<file path="src/rtl/rotl_iter_unit.sv">
// rotl_iter_unit: iterative left rotator, one bit position per clock.
// Undoes the upstream right barrel rotate where area matters more than
// latency. One word is in flight at a time; the result stays on out_data
// until the consumer takes it.
module rotl_iter_unit #(
    parameter int WIDTH = 4,
    parameter int AMT_W = 2
) (
    input  logic             clk,
    input  logic             rst_n,
    input  logic             in_valid,
    output logic             in_ready,
    input  logic [WIDTH-1:0] in_data,
    input  logic [AMT_W-1:0] in_amt,
    output logic             out_valid,
    input  logic             out_ready,
    output logic [WIDTH-1:0] out_data,
    output logic             busy
);

    typedef enum logic [1:0] {
        IDLE  = 2'd0,
        SHIFT = 2'd1,
        DONE  = 2'd2
    } state_t;

    state_t           state_q, state_d;
    logic [WIDTH-1:0] data_q,  data_d;
    logic [AMT_W-1:0] cnt_q,   cnt_d;

    logic accept;
    logic deliver;

    // Single-position left rotate: MSB wraps into LSB.
    function automatic logic [WIDTH-1:0] rotl1(input logic [WIDTH-1:0] d);
        return {d[WIDTH-2:0], d[WIDTH-1]};
    endfunction

    assign accept  = in_valid  && (state_q == IDLE);
    assign deliver = out_ready && (state_q == DONE);

    // Handshake and status outputs decoded from state; out_data comes
    // straight from the data register, never from in_data.
    always_comb begin
        in_ready  = (state_q == IDLE);
        out_valid = (state_q == DONE);
        busy      = (state_q != IDLE);
        out_data  = data_q;
    end

    // Next-state, data and count logic.
    always_comb begin
        state_d = state_q;
        data_d  = data_q;
        cnt_d   = cnt_q;
        unique case (state_q)
            IDLE: begin
                if (accept) begin
                    data_d = in_data;
                    cnt_d  = in_amt;
                    // A zero amount needs no rotation and goes straight to DONE.
                    state_d = (in_amt == '0) ? DONE : SHIFT;
                end
            end
            SHIFT: begin
                data_d = rotl1(data_q);
                cnt_d  = cnt_q - AMT_W'(1);
                // The cycle with cnt==1 performs the final rotate.
                if (cnt_q == AMT_W'(1)) begin
                    state_d = DONE;
                end
            end
            DONE: begin
                if (deliver) begin
                    state_d = IDLE;
                end
            end
            default: begin
                state_d = IDLE;
            end
        endcase
    end

    // State, data and count registers; reset discards any word in flight.
    always_ff @(posedge clk or negedge rst_n) begin
        if (!rst_n) begin
            state_q <= IDLE;
            data_q  <= '0;
            cnt_q   <= '0;
        end else begin
            state_q <= state_d;
            data_q  <= data_d;
            cnt_q   <= cnt_d;
        end
    end

endmodule

</file>
<file path="config.mk">
export PLATFORM = ihp-sg13g2
export DESIGN_NAME = rotl_iter_unit
export DESIGN_NICKNAME = d
export VERILOG_FILES = /design/src/rtl/rotl_iter_unit.sv
export SDC_FILE = /design/constraint.sdc
export NUM_CORES = 1
export LEC_CHECK = 0
export ABC_AREA = 1
export ABC_CLOCK_PERIOD_IN_PS = 1600
export CORE_AREA = 35 35 98 101
export CTS_BUF_LIST = sg13g2_buf_16
export CTS_CLUSTER_DIAMETER = 60
export DETAILED_ROUTE_END_ITERATION = 10
export DIE_AREA = 0 0 133 136
export DONT_BUFFER_PORTS = 1
export PLACE_DENSITY = 0.4
export SYNTH_ARGS = -nofsm -noshare
export SYNTH_HDL_FRONTEND = slang
export SYNTH_SLANG_ARGS = --single-unit
</file>
<file path="constraint.sdc">
create_clock -name clk -period 1.6 [get_ports clk]
set_input_delay 0.32 -clock clk [delete_from_list [all_inputs] [get_ports clk]]
set_output_delay 0.32 -clock clk [all_outputs]
set_load 0.01 [all_outputs]
</file>
# Word-level counts from Yosys, hierarchy flattened
# Index checks and enable logic that the tools add are counted.
totals:
  input_bits: 10
  out_inout_bits: 7
  regBits: 8
  word_cells: 27
op_classes:
  eq_ne: 6
  add_sub_neg: 1
  n_mux: 9
  reduce_logical: 8
op_table:
  columns: ["operator", "count"]
  rows:
  - ["2-bit two-way mux", 5]
  - ["4-bit one-hot mux with 2 select lines", 1]
  - ["2-bit one-hot mux with 3 select lines", 1]
  - ["2-bit by 1-bit equality test with 1-bit output (second input constant)", 2]
  - ["2-bit logical NOT", 2]
  - ["4-bit two-way mux", 1]
  - ["2-bit by 1-bit inequality test with 1-bit output (second input constant)", 2]
  - ["2-bit one-hot mux with 2 select lines", 1]
  - ["2-bit nonzero test", 2]
  - ["3-bit AND reduction", 1]
  - ["2-bit equality test (second input constant)", 1]
  - ["1-bit logical AND", 2]
  - ["2-bit inequality test (second input constant)", 1]
  - ["2-bit AND reduction", 1]
  - ["2-bit by 1-bit subtractor with 2-bit output (second input constant)", 1]

# Depth between registers and ports, before layout
# Gate-level depths: netlist of run 1.
logic_depth:
  depth_word: 4
  ltp_mapped: 6
  mapped_depth_nobuf: 6

# Worst setup path before layout of run 1
# OpenSTA, ideal clock, no wires.
synth_timing:
  kind: "input -> register"
  from: "input in_valid"
  to: "register cnt_q[1]"
  stages: 4
  path_buffers: 0
  arrival_time_ns: 0.719
  required_ns: 1.476
  path_slack_ns: 0.756
  setup_time_ns: 0.124
  cell_sequence: "o21ai_1 -> inv_2 -> nor2_1 -> a21oi_1"
synth_via:
  elab_chain_len: 3
synth_rtl:
  columns: ["item", "line", "source"]
  rows:
  - ["start, declared", "11", "input logic in_valid,"]
  - ["1-bit logical AND", "39", "assign accept = in_valid && (state_q == IDLE);"]
  - ["2-bit by 1-bit inequality test with 1-bit output (no line)", null, null]
  - ["2-bit AND reduction (no line)", null, null]
  - ["end signal, assigned", "93", "cnt_q <= cnt_d;"]
  - ["end, declared", "29", "logic [AMT_W-1:0] cnt_q, cnt_d;"]
# No other way between the ends.
# A chain may end at the register's enable or synchronous reset.

# Final worst setup path of run 1
layout_timing:
  from: "register state_q[0]"
  to: "output busy"
layout_via:
  elab_chain_len: 1
layout_rtl:
  columns: ["item", "line", "source"]
  rows:
  - ["start, declared", "27", "state_t state_q, state_d;"]
  - ["start signal, assigned", "91", "state_q <= state_d;"]
  - ["2-bit nonzero test", "47", "busy = (state_q != IDLE);"]
  - ["end, declared", "18", "output logic busy"]
# No other way between the ends.

==> Implementation_results.wiki, run 1 <==
{| class="wikitable"
! Metric !! Value
|-
| Number of inserted diodes || 0
|-
| Flip-flop and latch area || 392 sq um
|-
| Total of max-cap violations || 0
|-
| Final routed wirelength across all metal layers || 1890 microns
|-
| Setup Buffers After CTS || 0
|-
| Fin crit share || 0.609
|-
| Worst Skew || 0.000228 ns
|-
| Remaining global-route overflow || 0
|-
| Worst setup slack for register-to-register paths || 0.73 ns
|-
| Number of antenna violations at the first check in global routing || 0
|-
| Metal4 Wirelength || 17 microns
|-
| Buffer type at the clock tree root || buf_16
|-
| Synth Register Bits || 8
|-
| Initial detailed-routing violation count || 6
|-
| Worst Setup Slack post-DPL || 0.611 ns
|-
| Kind of start point of the critical path || flip-flop
|-
| Count of hold-fix buffers inserted at cts || 0
|-
| Maximum fanout along the worst path || 5
|-
| First-pass GRT wire length || 2730 microns
|-
| Worst reg2reg path endpoint || cnt_q[1]$_DFFE_PN0P_
|-
| Setup repair after global routing missed its margin || false
|-
| Area of placed instances || 813 sq um
|-
| Placeable core area || 3800 sq um
|-
| Worst r2r path cells || 4
|-
| # Taps || 0
|-
| Biggest cell delay along the critical path || 0.21 ns
|-
| DRC violations left || 0
|-
| DIE HEIGHT || 136 microns
|-
| Remaining number of nets flagged by the antenna check after routing || 0
|-
| Worst EP arrival || 0.65 ns
|-
| Clock latency reported for the late side of the worst-skew pair || 0.12 ns
|-
| Tightest slew margin relative to the limit || 0.871
|-
| Final RePlAce weighted congestion || 0.500
|-
| Maximum buffer depth of the clock tree || 2
|-
| Clock sink count || 8
|-
| Switching fraction of total power || 0.278
|-
| Fmax achieved || 1030 MHz
|-
| Die span in x || 133 microns
|-
| Power density relative to cell area || 1150 nW/um^2
|-
| IO buf count || 0
|-
| CP Class || reg -> out
|-
| DR WL/cell || 29.1 microns
|-
| Comb power frac || 0.243
|-
| Cell area after synthesis || 813 sq um
|-
| Setup-failing EPs final || 0
|-
| Setup slack of the critical path after layout || 0.625 ns
|-
| Starting Density || 0.214
|-
| Mean instance size in the synthesized netlist || 13.1 sq um
|-
| Global router's overall resource usage || 0.0158
|-
| Cells traversed along the worst timing path || nor2_1 -> inv_1
|-
| Internal power || 0.000787 W
|-
| Maximum level of the CTS H-tree || 1
|-
| Final Power || 0.00109 W
|-
| Clock network fraction of design power || 0.317
|-
| Net Sw Power || 0.000303 W
|-
| Commonest cells after routing, fill and taps aside || 21 x nand2_1, 9 x nand2b_1, 8 x dfrbpq_1
|-
| Critical path buffer and inverter count || 1
|-
| Layout Utilization || 0.250
|-
| Count of nets after finishing || 77
|-
| Fraction of layout instances using a drive strength above 1 || 0.0615
|-
| Area of the multi-input gates || 381 sq um
|-
| Detailed Routing Iterations Pass 1 || 2
|-
| Metal2 Wirelength || 628 microns
|-
| Clk slew on worst S/H paths || 0.02 ns
|-
| Slew @ Worst Pin || 0.324 ns
|-
| Number of ports placed on the die boundary || 17
|-
| Vias in the first global route || 394
|-
| Quantity of gates resized following cts || 0
|-
| Final Cell Area || 949 sq um
|-
| Syn nets || 72
|-
| Number of placement rows || 16
|-
| Total leakage power || 181 nW
|-
| Die Outline Area || 18,100 sq um
|-
| Number of inserted filler cells in the final layout || 278
|-
| Setup_tns || 0 ns
|-
| Final hold violation count || 0
|-
| Maximum number of pins on one net before global-route repair || 9
|-
| Count of distinct cell types in the synthesized netlist || 10
|-
| Number of cells produced by synthesis || 62
|-
| Metal3 wire len || 1250 microns
|-
| R2r startpoint || state_q[0]$_DFFE_PN0P_
|-
| Number of max-fanout violations in the final report || 0
|-
| Min-Delay Path Class || in -> async
|-
| DP Wirelength || 1580 microns
|-
| Slowest stage cell on the critical path || nor2_1
|-
| Most common cell after layout, fill and taps aside || nand2_1
|-
| Seq/Total Area, Yosys || 0.482
|-
| Final count of pins violating max slew || 0
|-
| Family with the most delay on the worst path || simple AND/OR/NAND/NOR gates
|-
| Via density || 5.78
|-
| Min Tclk post-route || 0.975 ns
|-
| Sort of element at the end of the critical path || primary output
|-
| Area growth from synthesis to layout || 16.7%
|-
| Max rail drop VDD || 0.0106 V
|-
| Number of buffers created by CTS || 3
|-
| Part of the total power dissipated in sequential elements || 0.441
|-
| Required time reported for the critical path endpoint || 1.28 ns
|-
| Number of warnings issued by yosys || 1
|-
| Vias after detailed routing || 376
|-
| TritonCTS clock tree || done
|-
| Result of the run || completed
|}
power groups by stage:
stage                     Combinational [W]  Sequential [W]  Clock, W
after floorplan                    0.000219        0.000462         0
after global placement             0.000273        0.000494         0
after detailed placement           0.000273        0.000489         0
after CTS                          0.000273        0.000489  0.000349
after global routing               0.000311        0.000497  0.000359
final                              0.000265        0.000480  0.000345
layout make-up:
| cell class | count | share of cell area |
|---|---|---|
| inverters | 7 | 0.0421 |
| clock buffers | 3 | 0.143 |
| flip-flops and latches | 8 | 0.413 |
| multi-input cells | 47 | 0.402 |
worst reg2reg max path, stage delays in order, from the launching register on:
cell      delay, ns
dfrbpq_1       0.20
o21ai_1        0.30
inv_2          0.13
nor2_1         0.08
a21oi_1        0.04
cells in the mapped netlist:
cell type   n  area, sq um
nand3_1     5         45.4
a21oi_1     1         9.07
nor2_1      4         29.0
nand2b_1    9         81.6
nand2_1    21          152
o21ai_1     6         54.4
inv_2       1         7.26
inv_1       6         32.7
nor2b_1     1         9.07
dfrbpq_1    8          392
per-stage QoR:
step	instances	hold WS (ns)
after floorplan	62	0.291
after global placement	62	0.308
after detailed placement	62	0.323
after CTS	65	0.296
after global routing	65	0.292
final	65	0.298
routing by layer:
metal	up-vias	share of wire	track usage
Metal1	206	-	-
Metal2	168	0.33	0.0251
Metal3	2	0.66	0.0363
Metal4	0	0.0090	0
Metal5	-	0	0
kinds of logic after synthesis:
family,share of synthesized area
buf+inv,0.0491
flops,0.482
simple gates,0.391
compound gates,0.0781
worst max path at each step:
| stage | start | end | depth (start not counted) |
|---|---|---|---|
| finish | state_q[0]$_DFFE_PN0P_ | busy | 2 |
| global route | state_q[0]$_DFFE_PN0P_ | busy | 2 |
| CTS | state_q[0]$_DFFE_PN0P_ | busy | 2 |
| global placement | in_valid | out_data[0]$_DFFE_PN0P_ | 4 |
| detailed placement | in_valid | cnt_q[1]$_DFFE_PN0P_ | 4 |
| floorplan | in_valid | cnt_q[1]$_DFFE_PN0P_ | 4 |
registers in the layout (all words and copies together) (netlist names):
register,cells
out_data,4
cnt_q,2
state_q,2
No activity file was read; power rests on OpenSTA's default activity.
==> inputs of run 2 (changes only) <==
Settings changed: ABC_AREA 1 to 0, ABC_CLOCK_PERIOD_IN_PS 1600 to 1000, PLACE_DENSITY 0.4 to 0.39.
Clock period 1.6 ns to 1 ns, I/O delays scaled along.
==> run 2 against run 1 <==
Effect of this change: clock power up 59%; worst hold slack lost 0.12 ns; clock-buffer cell count did not move; synthesized cell count is 23% lower; via count down 4.0%; critical path depth stayed put; total power rose by 54%; combinational power grew 38%; sequential share of layout area grew 1.3 points; critical endpoint is now out_valid; register-to-register slack worse by 0.53 ns; largest power group unchanged; cell area down 3.1%; wire length is 0.90% lower.
==> Implementation_results.wiki, run 2 <==
{| class="wikitable"
! Metric !! Value
|-
| Number of buffers created by CTS || 3 (unchanged)
|-
| Setup_tns || 0 ns (unchanged)
|-
| DR WL/cell || 35.4 microns (+22%)
|-
| Cell area after synthesis || 791 sq um (-2.7%)
|-
| Tightest slew margin relative to the limit || 0.937 (+0.0663)
|-
| Yosys top cell by area || dfrbpq_1
|-
| Total of max-cap violations || 0 (unchanged)
|-
| Worst Skew || 0.00104 ns (+0.000808 ns)
|-
| Count of nets after finishing || 65 (-16%)
|-
| TritonCTS clock tree || done
|-
| Quantity of gates resized following cts || 0 (unchanged)
|-
| Initial detailed-routing violation count || 41 (+35)
|-
| Power density relative to cell area || 1820 nW/um^2 (+59%)
|-
| Final hold violation count || 0 (unchanged)
|-
| Slew @ Worst Pin || 0.158 ns (-0.166 ns)
|-
| First-pass GRT wire length || 2700 microns (-1.0%)
|-
| Final Cell Area || 920 sq um (-3.1%)
|-
| Die Outline Area || 18,100 sq um (unchanged)
|-
| Sort of element at the end of the critical path || primary output
|-
| Number of antenna violations at the first check in global routing || 0 (unchanged)
|-
| Syn nets || 58 (-19%)
|-
| Via density || 6.81 (+18%)
|-
| Setup repair after global routing missed its margin || false
|-
| Required time reported for the critical path endpoint || 0.80 ns (-0.48 ns)
|-
| Min-Delay Path Class || in -> async
|-
| Fraction of layout instances using a drive strength above 1 || 0.151 (+0.0894)
|-
| Number of max-fanout violations in the final report || 0 (unchanged)
|-
| Layout Utilization || 0.242 (-0.00763)
|-
| Most common cell after layout, fill and taps aside || o21ai_1
|-
| Maximum level of the CTS H-tree || 1 (unchanged)
|-
| Final routed wirelength across all metal layers || 1880 microns (-0.90%)
|-
| # Taps || 0 (unchanged)
|-
| Number of placement rows || 16 (unchanged)
|-
| Area share of the largest cell type after synthesis || 0.496 (+0.0134)
|-
| Slowest stage cell on the critical path || dfrbpq_1
|-
| Final count of pins violating max slew || 0 (unchanged)
|-
| Remaining global-route overflow || 0 (unchanged)
|-
| Number of standard cells in the layout, taps in and fillers out || 53 (-18%)
|-
| Number of cells produced by synthesis || 48 (-23%)
|-
| Min Tclk post-route || 0.853 ns
|-
| Maximum fanout along the worst path || 8 (+3)
|-
| Commonest cells after routing, fill and taps aside || 13 x o21ai_1, 8 x dfrbpq_1, 6 x a22oi_1
|-
| Maximum buffer depth of the clock tree || 2 (unchanged)
|-
| Mean instance size in the synthesized netlist || 16.5 sq um (+26%)
|-
| DP Wirelength || 1570 microns (-0.53%)
|-
| Number of inserted filler cells in the final layout || 268 (-3.6%)
|-
| Most common flop cell mapped by yosys || dfrbpq_1
|-
| Count of distinct cell types in the synthesized netlist || 16 (+6)
|-
| Max rail drop VDD || 0.00580 V (-45%)
|-
| Area growth from synthesis to layout || 16.3%
|-
| Kind of start point of the critical path || flip-flop
|-
| Largest register FFs || 4 (unchanged)
|-
| Area of placed instances || 784 sq um (-3.6%)
|-
| Detailed Routing Iterations Pass 1 || 2 (unchanged)
|-
| Placeable core area || 3800 sq um (unchanged)
|-
| Clk slew on worst S/H paths || 0.02 ns (about the same)
|-
| Global router's overall resource usage || 0.0151 (-0.000664)
|-
| Number of warnings issued by yosys || 1 (unchanged)
|-
| Vias in the first global route || 385 (-2.3%)
|-
| Clock latency reported for the late side of the worst-skew pair || 0.12 ns (about the same)
|-
| IO buf count || 0 (unchanged)
|-
| Setup-failing EPs final || 0 (unchanged)
|-
| DIE HEIGHT || 136 microns (unchanged)
|-
| Result of the run || completed
|-
| Cells traversed along the worst timing path || buf_2 -> nor2_1
|-
| Setup Buffers After CTS || 0 (unchanged)
|-
| Biggest area contributors in the synthesized netlist || dfrbpq_1 50%, o21ai_1 15%, a22oi_1 8.2%, a221oi_1 3.7%, inv_1 3.4%
|-
| Number of ports placed on the die boundary || 17 (unchanged)
|-
| Count of hold-fix buffers inserted at cts || 0 (unchanged)
|-
| Buffer type at the clock tree root || buf_16
|-
| Vias after detailed routing || 361 (-4.0%)
|-
| Fin crit share || 0.853
|-
| Synth Register Bits || 8 (unchanged)
|-
| Final RePlAce weighted congestion || 0.485 (-3.1%)
|-
| Maximum number of pins on one net before global-route repair || 9 (unchanged)
|-
| Number of placed instances with taps included || 50 (-19%)
|-
| Fmax achieved || 1170 MHz
|-
| Most used standard cells in the synthesized netlist || 13 x o21ai_1, 8 x dfrbpq_1, 6 x a22oi_1
|-
| Count leader, synth || o21ai_1
|-
| Clock sink count || 8 (unchanged)
|-
| Seq/Total Area, Yosys || 0.496 (+0.0134)
|-
| Remaining number of nets flagged by the antenna check after routing || 0 (unchanged)
|-
| DRC violations left || 0 (unchanged)
|-
| Biggest cell delay along the critical path || 0.24 ns (+0.03 ns)
|-
| Number of inserted diodes || 0 (unchanged)
|-
| CP Class || reg -> out
|-
| Die span in x || 133 microns (unchanged)
|-
| Total leakage power || 186 nW (+2.7%)
|-
| Starting Density || 0.208 (-0.00573)
|-
| Worst EP arrival || 0.65 ns (about the same)
|}
==> run 2: final cells by class <==
type,instances,area (sq um),share of cell area
inverters,5,27.2,0.0296
multi-input cells,33,334,0.363
flip-flops and latches,8,392,0.426
repair buffers,4,30.8,0.0335
clock buffers,3,136,0.148
==> run 2: worst paths after layout <==
check,end,from,slack [ns],cells past startpoint
setup / recovery,out_valid,state_q[0]$_DFFE_PN0P_,0.15,2
hold / removal,out_data[2]$_DFFE_PN0P_,rst_n,0.18,0
setup reg to reg,cnt_q[1]$_DFFE_PN0P_,state_q[0]$_DFFE_PN0P_,0.20,4
hold reg to reg,cnt_q[1]$_DFFE_PN0P_,cnt_q[1]$_DFFE_PN0P_,0.32,2
max in group asynchronous,cnt_q[0]$_DFFE_PN0P_,rst_n,0.80,0
min in group clk,state_q[0]$_DFFE_PN0P_,in_valid,0.22,2
==> run 2: worst max-delay path: cells and delay by family (launching register included) <==
family / cells / cell delay, ns
buf+inv: 1 / 0.15
flops: 1 / 0.24
simple gates: 1 / 0.14
==> run 2: per-layer routing <==
layer	GRT usage	wire, microns	up-vias	part of all wire
Metal1	-	-	190	-
Metal2	0.0332	920	171	0.49
Metal3	0.0278	955	0	0.51
Metal4	0	0	0	0
Metal5	0	0	-	0
==> run 2: cell families after synthesis <==
group,count (synthesis),share of synthesized area
AOI/OAI and AO/OA,21,0.268
DFF,8,0.496
buffers and inverters,7,0.0826
and+or+nand+nor,12,0.154
==> run 2: stage by stage <==
| step | setup WS, ns | total power (W) | hold WS [ns] |
|---|---|---|---|
| finish | 0.147 | 0.00168 | 0.177 |
| detailed placement | 0.201 | 0.00114 | 0.304 |
| global placement | 0.237 | 0.00116 | 0.304 |
| floorplan | 0.278 | 0.00105 | 0.287 |
| CTS | 0.109 | 0.00169 | 0.176 |
| global route | 0.0857 | 0.00177 | 0.174 |
==> run 2: power by group <==
group	total, W	switching (W)	internal (W)
combinational	0.000365	0.000216	0.000149
sequential	0.000762	0.000118	0.000644
clock	0.000550	0.000114	0.000435
total	0.00168	0.000447	0.00123
==> inputs of run 3 (changes only) <==
Settings changed: ABC_CLOCK_PERIOD_IN_PS 1000 to 900.
Clock period 1 ns to 0.9 ns, I/O delays scaled along.
==> run 3 against run 2 <==
Effect of this change: die area unchanged; worst hold slack got worse by 0.018 ns; core utilization increased by 0.38 points; cell count increased by 3.8%; cell area increased by 1.6%; sequential power increased by 9.7%.
==> Implementation_results.wiki, run 3 (synthesis gave the netlist of run 2 again) <==
{| class="wikitable"
! Metric !! Value
|-
| TritonCTS clock tree || done
|-
| Metal4 Wirelength || 21 microns (+21 microns)
|-
| Setup repair after global routing missed its margin || false
|-
| Top Layer Used || Metal4
|-
| Slew @ Worst Pin || 0.146 ns (-0.0114 ns)
|-
| Maximum buffer depth of the clock tree || 2 (unchanged)
|-
| DR WL/cell || 35.4 microns (about the same)
|-
| Min-Delay Path Class || in -> async
|-
| Worst EP arrival || 0.64 ns (about the same)
|-
| Largest register FFs || 4 (unchanged)
|-
| Sort of element at the end of the critical path || primary output
|-
| Required time reported for the critical path endpoint || 0.72 ns (-0.08 ns)
|-
| IO buf count || 0 (unchanged)
|-
| Maximum number of pins on one net before global-route repair || 9 (unchanged)
|-
| Remaining global-route overflow || 0 (unchanged)
|-
| Maximum level of the CTS H-tree || 1 (unchanged)
|-
| Most common cell after layout, fill and taps aside || o21ai_1
|-
| First-pass GRT wire length || 2820 microns (+4.5%)
|-
| Global router's overall resource usage || 0.0155 (+0.000387)
|-
| DRC violations left || 0 (unchanged)
|-
| Number of inserted filler cells in the final layout || 270 (+0.75%)
|-
| Setup-failing EPs final || 0 (unchanged)
|-
| Result of the run || completed
|-
| Via density || 6.73 (-1.2%)
|-
| Metal2 Wirelength || 997 microns (+8.4%)
|-
| DP Wirelength || 1630 microns (+3.6%)
|-
| Final count of pins violating max slew || 0 (unchanged)
|-
| Die Outline Area || 18,100 sq um (unchanged)
|-
| Fin crit share || 0.915
|-
| Initial detailed-routing violation count || 12 (-71%)
|-
| Worst Skew || 0.000544 ns (-0.000492 ns)
|-
| Detailed Routing Iterations Pass 1 || 2 (unchanged)
|-
| Clock sink count || 8 (unchanged)
|-
| Placeable core area || 3800 sq um (unchanged)
|-
| Clock latency reported for the late side of the worst-skew pair || 0.12 ns (about the same)
|-
| DIE HEIGHT || 136 microns (unchanged)
|-
| CP Class || reg -> out
|-
| Commonest cells after routing, fill and taps aside || 13 x o21ai_1, 8 x dfrbpq_1, 6 x a22oi_1
|-
| Quantity of gates resized following cts || 0 (unchanged)
|-
| Number of max-fanout violations in the final report || 0 (unchanged)
|-
| Startpoint of the most critical setup path || state_q[0]$_DFFE_PN0P_
|-
| Metal3 wire len || 929 microns (-2.7%)
|-
| Number of inserted diodes || 0 (unchanged)
|-
| Number of ports placed on the die boundary || 17 (unchanged)
|-
| Clk slew on worst S/H paths || 0.02 ns (about the same)
|-
| Vias after detailed routing || 370 (+2.5%)
|-
| Area growth from synthesis to layout || 18.1%
|-
| Maximum fanout along the worst path || 7 (-1)
|-
| Starting Density || 0.208 (unchanged)
|-
| Number of antenna violations at the first check in global routing || 0 (unchanged)
|-
| Kind of start point of the critical path || flip-flop
|-
| Remaining number of nets flagged by the antenna check after routing || 0 (unchanged)
|-
| Vias in the first global route || 389 (+1.0%)
|-
| # Taps || 0 (unchanged)
|-
| Final hold violation count || 0 (unchanged)
|-
| Number of placed instances with taps included || 52 (+4.0%)
|-
| Tightest slew margin relative to the limit || 0.942 (+0.00456)
|-
| Final RePlAce weighted congestion || 0.493 (+1.7%)
|-
| Buffer type at the clock tree root || buf_16
|-
| Die span in x || 133 microns (unchanged)
|-
| Number of standard cells in the layout, taps in and fillers out || 55 (+3.8%)
|-
| Setup_tns || 0 ns (unchanged)
|-
| Total leakage power || 183 nW (-1.2%)
|-
| Total of max-cap violations || 0 (unchanged)
|-
| Min Tclk post-route || 0.824 ns
|-
| Biggest cell delay along the critical path || 0.22 ns (-0.02 ns)
|-
| Number of buffers created by CTS || 3 (unchanged)
|-
| Cells traversed along the worst timing path || buf_1 -> nor2_1
|-
| Count of nets after finishing || 67 (+3.1%)
|-
| Fraction of layout instances using a drive strength above 1 || 0.145 (-0.00549)
|-
| Setup Buffers After CTS || 0 (unchanged)
|-
| Count of hold-fix buffers inserted at cts || 0 (unchanged)
|-
| Slowest stage cell on the critical path || dfrbpq_1
|-
| Max rail drop VDD || 0.0111 V (+92%)
|-
| Final routed wirelength across all metal layers || 1950 microns (+3.8%)
|-
| Number of placement rows || 16 (unchanged)
|-
| Power density relative to cell area || 2010 nW/um^2 (+10%)
|-
| R2r startpoint || state_q[0]$_DFFE_PN0P_
|-
| Fmax achieved || 1210 MHz
|}
[run 3: cell count changes in the layout (fill, tap and decap cells not counted), sizes merged]
cell | previous run | this run
buf | 7 | 9
[run 3: report_power, final]
| group | internal (W) | total [W] | switching (W) |
|---|---|---|---|
| registers | 0.000716 | 0.000836 | 0.000120 |
| logic | 0.000177 | 0.000432 | 0.000254 |
| clock network | 0.000484 | 0.000608 | 0.000124 |
[run 3: final cells by class]
class                      count  area, sq um  share of cell area
sequential                     8          392               0.419
inverter                       5         27.2              0.0291
multi-input combinational     33          334               0.357
timing repair buffer           6         45.4              0.0485
clock buffer                   3          136               0.146
[run 3: routing by layer]
layer,GRT usage,vias up
Metal3,0.0272,2
Metal5,0,-
Metal4,0,0
Metal2,0.0358,174
Metal1,-,194
[run 3: critical path, delay by kind of cell, from the launching register on]
kind	cells	cell delay (ns)
buffers and inverters	1	0.16
DFF	1	0.22
and+or+nand+nor	1	0.15
[run 3: final timing paths]
check / to / slack [ns] / depth (start not counted)
worst max-delay path: out_valid / 0.08 / 2
worst min-delay path: out_data[2]$_DFFE_PN0P_ / 0.16 / 0
worst max register to register: cnt_q[1]$_DFFE_PN0P_ / 0.12 / 4
worst min register to register: cnt_q[0]$_DFFE_PN0P_ / 0.32 / 2
max in group asynchronous: cnt_q[1]$_DFFE_PN0P_ / 0.72 / 0
min in group clk: state_q[1]$_DFFE_PN0P_ / 0.21 / 2
[run 3: through the flow]
step	util	cell area (sq um)	total power, W	setup slack [ns]	hold slack (ns)
after floorplan	-	791	0.00117	0.198	0.277
after global placement	0.210	798	0.00130	0.152	0.284
after detailed placement	0.210	798	0.00128	0.132	0.285
after CTS	0.246	934	0.00190	0.0491	0.159
after global routing	0.246	934	0.00197	0.00576	0.159
final	0.246	934	0.00188	0.0764	0.159
